===== src/rtl/spi_rom_responder_pkg.sv =====
// Shared SPI definitions for the ROM responder: opcodes, FSM state encoding and opcode helper.
package spi_rom_responder_pkg;

    localparam logic [7:0] OP_READ      = 8'h03;
    localparam logic [7:0] OP_FAST_READ = 8'h0B;
    localparam int         ADDR_BITS    = 24;

    typedef enum logic [2:0] {
        ST_IDLE,
        ST_CMD,
        ST_ADDR,
        ST_DUMMY,
        ST_DATA,
        ST_IGNORE
    } spi_state_e;

    function automatic logic is_read_op(input logic [7:0] op);
        return (op == OP_READ) || (op == OP_FAST_READ);
    endfunction

endpackage


===== src/rtl/spi_rom_responder_sync_edge.sv =====
// Two-flop synchronizer for one asynchronous SPI pin, with rise/fall pulses
// derived from the synchronized level.
module spi_sync_edge (
    input  logic clk,
    input  logic reset_n,
    input  logic d_i,
    output logic level_o,
    output logic rise_o,
    output logic fall_o
);

    logic [1:0] sync_q;
    logic       prev_q;

    always_ff @(posedge clk or negedge reset_n) begin
        if (!reset_n) begin
            sync_q <= '0;
            prev_q <= 1'b0;
        end else begin
            sync_q <= {sync_q[0], d_i};
            prev_q <= sync_q[1];
        end
    end

    assign level_o = sync_q[1];
    assign rise_o  = sync_q[1] & ~prev_q;
    assign fall_o  = ~sync_q[1] & prev_q;

endmodule


===== src/rtl/spi_rom_responder.sv =====
// SPI mode-0 ROM slave answering READ (03h) and FAST READ (0Bh) from an internal
// byte memory that the host loads through a simple write port.
module spi_rom_responder
    import spi_rom_responder_pkg::*;
#(
    parameter int MEM_AW       = 8,
    parameter int DUMMY_CYCLES = 8
) (
    input  logic              clk,
    input  logic              reset_n,
    input  logic              spi_cs,
    input  logic              spi_sclk,
    input  logic              spi_mosi,
    output logic              spi_miso,
    input  logic              wr_en,
    input  logic [MEM_AW-1:0] wr_addr,
    input  logic [7:0]        wr_data,
    output logic              active,
    output logic              cmd_error
);

    localparam int CNT_MAX = (DUMMY_CYCLES > ADDR_BITS) ? DUMMY_CYCLES : ADDR_BITS;
    localparam int CNT_W   = $clog2(CNT_MAX);

    logic [2:0] s_lvl, s_rise, s_fall;

    // Index 2 = CS, 1 = SCLK, 0 = MOSI; all three see identical latency.
    spi_sync_edge u_sync [2:0] (
        .clk     (clk),
        .reset_n (reset_n),
        .d_i     ({spi_cs, spi_sclk, spi_mosi}),
        .level_o (s_lvl),
        .rise_o  (s_rise),
        .fall_o  (s_fall)
    );

    logic cs_lvl, cs_rise, sclk_rise, sclk_fall, mosi_lvl;
    logic sync_unused;
    assign cs_lvl      = s_lvl[2];
    assign cs_rise     = s_rise[2];
    assign sclk_rise   = s_rise[1];
    assign sclk_fall   = s_fall[1];
    assign mosi_lvl    = s_lvl[0];
    assign sync_unused = ^{s_fall[2], s_lvl[1], s_rise[0], s_fall[0]};

    spi_state_e        state_q, state_d;
    logic [CNT_W-1:0]  cnt_q, cnt_d;
    logic [6:0]        cmd_sr_q, cmd_sr_d;
    logic [MEM_AW-1:0] addr_q, addr_d, addr_nxt;
    logic [6:0]        data_sr_q, data_sr_d;
    logic [2:0]        dbit_q, dbit_d;
    logic              fast_q, fast_d;
    logic              miso_q, miso_d;
    logic              err_q, err_d;
    logic [1:0]        settle_q;
    logic              armed_q;
    logic [7:0]        opcode;
    logic              rd_en;
    logic [MEM_AW-1:0] rd_addr;
    logic [7:0]        rd_data_q;
    logic [7:0]        mem_q [0:(1<<MEM_AW)-1];

    // Memory has no reset so contents survive reset; reads return pre-write data.
    always_ff @(posedge clk) begin
        if (wr_en) mem_q[wr_addr] <= wr_data;
        if (rd_en) rd_data_q <= mem_q[rd_addr];
    end

    always_comb begin
        state_d   = state_q;
        cnt_d     = cnt_q;
        cmd_sr_d  = cmd_sr_q;
        addr_d    = addr_q;
        data_sr_d = data_sr_q;
        dbit_d    = dbit_q;
        fast_d    = fast_q;
        miso_d    = miso_q;
        err_d     = 1'b0;
        rd_en     = 1'b0;
        rd_addr   = addr_q;
        opcode    = {cmd_sr_q, mosi_lvl};
        addr_nxt  = (addr_q << 1) | MEM_AW'(mosi_lvl);

        case (state_q)
            ST_IDLE: begin
                miso_d = 1'b0;
                cnt_d  = '0;
                dbit_d = '0;
                if (cs_rise && armed_q) state_d = ST_CMD;
            end
            ST_CMD: if (sclk_rise) begin
                cmd_sr_d = opcode[6:0];
                cnt_d    = cnt_q + 1'b1;
                if (cnt_q == CNT_W'(7)) begin
                    cnt_d = '0;
                    if (is_read_op(opcode)) begin
                        state_d = ST_ADDR;
                        fast_d  = (opcode == OP_FAST_READ);
                    end else begin
                        state_d = ST_IGNORE;
                        err_d   = 1'b1;
                    end
                end
            end
            ST_ADDR: if (sclk_rise) begin
                addr_d = addr_nxt;
                cnt_d  = cnt_q + 1'b1;
                if (cnt_q == CNT_W'(ADDR_BITS - 1)) begin
                    cnt_d   = '0;
                    rd_en   = 1'b1;
                    rd_addr = addr_nxt;
                    state_d = (fast_q && DUMMY_CYCLES != 0) ? ST_DUMMY : ST_DATA;
                end
            end
            ST_DUMMY: if (sclk_rise) begin
                cnt_d = cnt_q + 1'b1;
                if (cnt_q == CNT_W'(DUMMY_CYCLES - 1)) begin
                    cnt_d   = '0;
                    rd_en   = 1'b1;
                    state_d = ST_DATA;
                end
            end
            ST_DATA: if (sclk_fall) begin
                dbit_d = dbit_q + 1'b1;
                if (dbit_q == 3'd0) begin
                    // Byte boundary: present the fetched byte, prefetch the next one.
                    miso_d    = rd_data_q[7];
                    data_sr_d = rd_data_q[6:0];
                    addr_d    = addr_q + 1'b1;
                    rd_en     = 1'b1;
                    rd_addr   = addr_q + 1'b1;
                end else begin
                    miso_d    = data_sr_q[6];
                    data_sr_d = {data_sr_q[5:0], 1'b0};
                end
            end
            ST_IGNORE: ;
            default: state_d = ST_IDLE;
        endcase

        if (state_q != ST_IDLE && !cs_lvl) begin
            state_d = ST_IDLE;
            miso_d  = 1'b0;
            cnt_d   = '0;
            dbit_d  = '0;
            err_d   = 1'b0;
            rd_en   = 1'b0;
        end
    end

    always_ff @(posedge clk or negedge reset_n) begin
        if (!reset_n) begin
            state_q   <= ST_IDLE;
            cnt_q     <= '0;
            cmd_sr_q  <= '0;
            addr_q    <= '0;
            data_sr_q <= '0;
            dbit_q    <= '0;
            fast_q    <= 1'b0;
            miso_q    <= 1'b0;
            err_q     <= 1'b0;
            settle_q  <= '0;
            armed_q   <= 1'b0;
        end else begin
            state_q   <= state_d;
            cnt_q     <= cnt_d;
            cmd_sr_q  <= cmd_sr_d;
            addr_q    <= addr_d;
            data_sr_q <= data_sr_d;
            dbit_q    <= dbit_d;
            fast_q    <= fast_d;
            miso_q    <= miso_d;
            err_q     <= err_d;
            // Only accept a CS rise once CS has been seen low after the synchronizers settle.
            settle_q  <= (settle_q == 2'd3) ? settle_q : settle_q + 2'd1;
            armed_q   <= armed_q | ((settle_q == 2'd3) & ~cs_lvl);
        end
    end

    assign spi_miso  = miso_q;
    assign cmd_error = err_q;
    assign active    = (state_q == ST_CMD) || (state_q == ST_ADDR) ||
                       (state_q == ST_DUMMY) || (state_q == ST_DATA);

endmodule

===== config.mk =====
export PLATFORM = asap7
export DESIGN_NAME = spi_rom_responder
export DESIGN_NICKNAME = d
export VERILOG_FILES = /design/src/rtl/spi_rom_responder_pkg.sv /design/src/rtl/spi_rom_responder_sync_edge.sv /design/src/rtl/spi_rom_responder.sv
export SDC_FILE = /design/constraint.sdc
export NUM_CORES = 2
export LEC_CHECK = 0
export BUFFER_PORTS_ARGS = -buffer_cell BUFx2_ASAP7_75t_R
export CORE_ASPECT_RATIO = 1.25
export CORE_MARGIN = 2.5
export CORE_UTILIZATION = 60
export CORNER = TC
export CTS_CLUSTER_SIZE = 30
export DETAILED_ROUTE_END_ITERATION = 8
export GPL_TIMING_DRIVEN = 0
export PLACE_DENSITY_LB_ADDON = 0.08
export RECOVER_POWER = 25
export SLEW_MARGIN = 0
export SYNTH_ARGS = -nofsm -noshare
export SYNTH_HDL_FRONTEND = slang
export SYNTH_SLANG_ARGS = --single-unit
export TNS_END_PERCENT = 50

===== constraint.sdc =====
# times in ps, capacitances in fF
create_clock -name clk -period 980 [get_ports clk]
set_input_delay 147 -clock clk [delete_from_list [all_inputs] [get_ports clk]]
set_output_delay 147 -clock clk [all_outputs]
set_load 1 [all_outputs]

==> impl_metrics.csv <==
group,metric,value,unit
pwr,pwr-share-seq,41.9,%
synth,synth.avg_cell_area,0.130,um^2
run_status,outcome,"complete, no violations",
cts,cts_tree,"done",
cells_and_area,final_core_util,63.7,%
cts,clkTransAtPathRegs,25,ps
cells_and_area,final_common_cell,"AO21x1",
critical_path,crit_top_cell,"BUFx2",
flow_run,drv_cap,0,
critical_path,path_cells,"BUFx2 -> INVx1 -> AND5x2 -> AND4x1 -> NOR3x1 -> AND2x2 -> BUFx2 -> BUFx2 -> AO33x2 -> OR3x1 -> AND4x1 -> OR4x1 -> AND4x2",
critical_path,worst_path_largest_cell_delay,69,ps
synth,synth-seq-area-share,44.1,%
cells_and_area,final_cell_mix,"2814 x AO21x1, 2056 x DFFHQNx1, 1968 x NOR2x1",
placed_design,placed_area,1420,um^2
pwr,p_int,0.00492,W
cells_and_area,final_cell_area,1480,um^2
routing,drtPass1Iterations,6,
routing,routedWlPerCell,4.30,um
cells_and_area,num-fill-cells,12239,
timing,drv_slew,0,
cells_and_area,drive_above_1_share,22.2,%
floorplanning,ios,25,
pwr,vdd_ir_drop_max,3.57,mV
timing,relSlewSlack,32.6,%
routing,wl,49500,um
cells_and_area,area_growth,5.49,%
floorplanning,die_x,48.2,um
critical_path,worstPathRequired,1081,ps
cts,cts.path.max_buffers,3,
routing,vias,108893,
synth,synthCells,10766,
placed_design,place_hpwl,36800,um
routing,final_antenna_net_count,0,
pwr,switching_share,32.5,%
critical_path,slowest_stage,"AND2x2",
timing,setup-violations-final,0,
cells_and_area,antenna_cells,0,
pwr,p_clk_share,30.6,%
timing,rsz0062_at_grt,"false",
cts,postCtsSetupBuffers,0,
cts,htreeDepth,3,
pwr,share_comb_of_total_power,27.5,%
placed_design,io_buffers,10,
synth,synth_flop_cell,"DFFHQNx1",
grt,grt.total_usage,19.9,%
cells_and_area,fin_cells,11512,
grt,overflow,0,
floorplanning,die_area,2840,um^2
placed_design,gp_congestion,0.699,
synth,ys_warn_count,1,
cts,cts_sinks,2103,
routing,drtIter0Drc,3062,
timing,worst_pin_slew,216,ps
timing,fmax,1.37,GHz
placed_design,dpl.cell_count,11320,
critical_path,cp-end-kind,"flip-flop",
grt,first_global_vias,90901,
floorplanning,rows,199,
synth,syn_area,1400,um^2
grt,grt_first_pass_wirelength,65600,um
cts,root_buffer,"BUFx16f",
timing,period_minus_slack,729,ps
timing,fin_skew,22.4,ps
floorplanning,core,2320,um^2
pwr,leakage,1420,nW
routing,drc,0,
critical_path,cp-start-kind,"flip-flop",
synth,ys_ff_latch,2103,
synth,synthArstFlopShare,2.23,%
critical_path,critPathKind,"reg -> reg",
cts,insertion_delay,124,ps
synth,ys_types,43,
min_path,min_path_type,"in -> reg",
cts,holdBufCountCts,0,
timing,finalSetupTns,0,ps
pwr,power_density,4930,nW/um^2
floorplanning,start_util,60.4,%
timing,hold_viol_final,0,
grt,grt_max_degree,48,
critical_path,cp_max_fo,10,
timing,post-route-period-util,74.4,%
critical_path,arrival,829,ps
routing,via_per_inst,9.46,
cells_and_area,finish.net_count,10951,
cts,cts_resized,0,
pwr,p_sw,0.00236,W
cts,cts_buffers,105,
floorplanning,die_h,59.0,um
==> cells in the mapped netlist, drive strengths merged, types with 9 or more instances <==
library cell / n / area (um^2)
AND5: 109 / 12.9
AOI221: 10 / 2.04
OA211: 265 / 30.9
AND3: 180 / 15.7
DFFHQN: 2056 / 600
AO32: 43 / 5.02
OA22: 28 / 4.08
OA21: 147 / 15.0
DFFASRHQN: 47 / 17.8
AO22: 14 / 1.84
OR3: 129 / 11.3
NOR2: 1968 / 172
AND4: 42 / 4.40
OAI22: 12 / 1.75
AO221: 103 / 15.0
OR4: 60 / 6.12
OAI21: 17 / 1.98
AO33: 119 / 17.4
OR5: 19 / 2.22
BUF: 1069 / 80.8
OR2: 9 / 0.787
AOI211: 35 / 6.12
AOI21: 66 / 7.70
AND2: 586 / 51.3
NAND2: 730 / 63.9
AO21: 2814 / 246
INV: 72 / 3.16
==> metal layers <==
metal	share of wire (%)	vias up	wire length, um	global-route usage (%)
M3	46	10715	22900	39.4
M1	-	37136	-	-
M5	7.5	127	3730	9.16
M4	17	1554	8610	9.01
M2	28	59329	14000	39.6
M7	0.28	-	140	0.436
M6	0.32	32	157	0.284
==> power by group through the flow <==
stage,Sequential (W),Clock (W),Combinational [W]
global placement,0.00313,0,0.00191
detailed placement,0.00313,0,0.00193
floorplan,0.00311,0,0.00139
CTS,0.00305,0.00220,0.00193
global route,0.00306,0.00227,0.00200
finish,0.00305,0.00223,0.00200
==> worst paths after layout <==
path / cells after the start / startpoint / to / slack [ps]
min reg2reg: 1 / u_sync[1].sync_q[0] / u_sync[1].sync_q[1] / 46
min: 1 / spi_sclk / u_sync[1].sync_q[0] / 29
max: 13 / u_sync[1].sync_q[1] / rd_data_q[3] / 251
max in group asynchronous: 1 / reset_n / data_sr_q[2] / 854
min in group asynchronous: 1 / reset_n / u_sync[1].sync_q[1] / 66
max reg2reg: 13 / u_sync[1].sync_q[1] / rd_data_q[3] / 251
==> flip-flops by register name, indices dropped and copies added, names as in the netlist <==
name           count
mem_q           2048
addr_q             8
rd_data_q          8
cmd_sr_q           7
data_sr_q          7
u_sync.sync_q      6
cnt_q              5
dbit_q             3
state_q            3
settle_q           2
u_sync.prev_q      2
armed_q            1
cmd_error          1
fast_q             1
spi_miso           1
==> cell families after synthesis <==
kind of cell           synth area share [%]
buffers and inverters                  6.00
AO/OA/AOI/OAI                          25.5
other                               0.00312
XOR/XNOR                             0.0469
flip-flops                             44.1
AND/OR/NAND/NOR                        24.4
==> worst max-delay path: cells and delay by family, from the launching register on <==
kind	cells	cell delay [ps]
DFF	1	66
AOI/OAI and AO/OA	1	52
and+or+nand+nor	8	383
buffers and inverters	4	177
==> layout make-up <==
type	count	area (um^2)	area share, %
flip-flops and latches	2103	617	41.8
multi-input cells	7521	699	47.3
well taps	498	14.5	0.983
tie cells	47	2.06	0.139
clock buffers	155	56.1	3.80
plain buffers	1069	80.8	5.47
clock inverters	37	3.51	0.238
repair buffers	10	0.729	0.0494
inverters	72	3.15	0.213
==> per-stage QoR <==
stage / hold slack [ps] / setup WS (ps) / power [W]
after detailed placement: 48.2 / 302 / 0.00506
after global placement: 48.0 / 302 / 0.00504
after global routing: 22.5 / 267 / 0.00733
after floorplan: 46.6 / 454 / 0.00450
final: 28.8 / 251 / 0.00728
after CTS: 16.0 / 286 / 0.00719
Note: power is estimated with default switching activity, not from simulation.
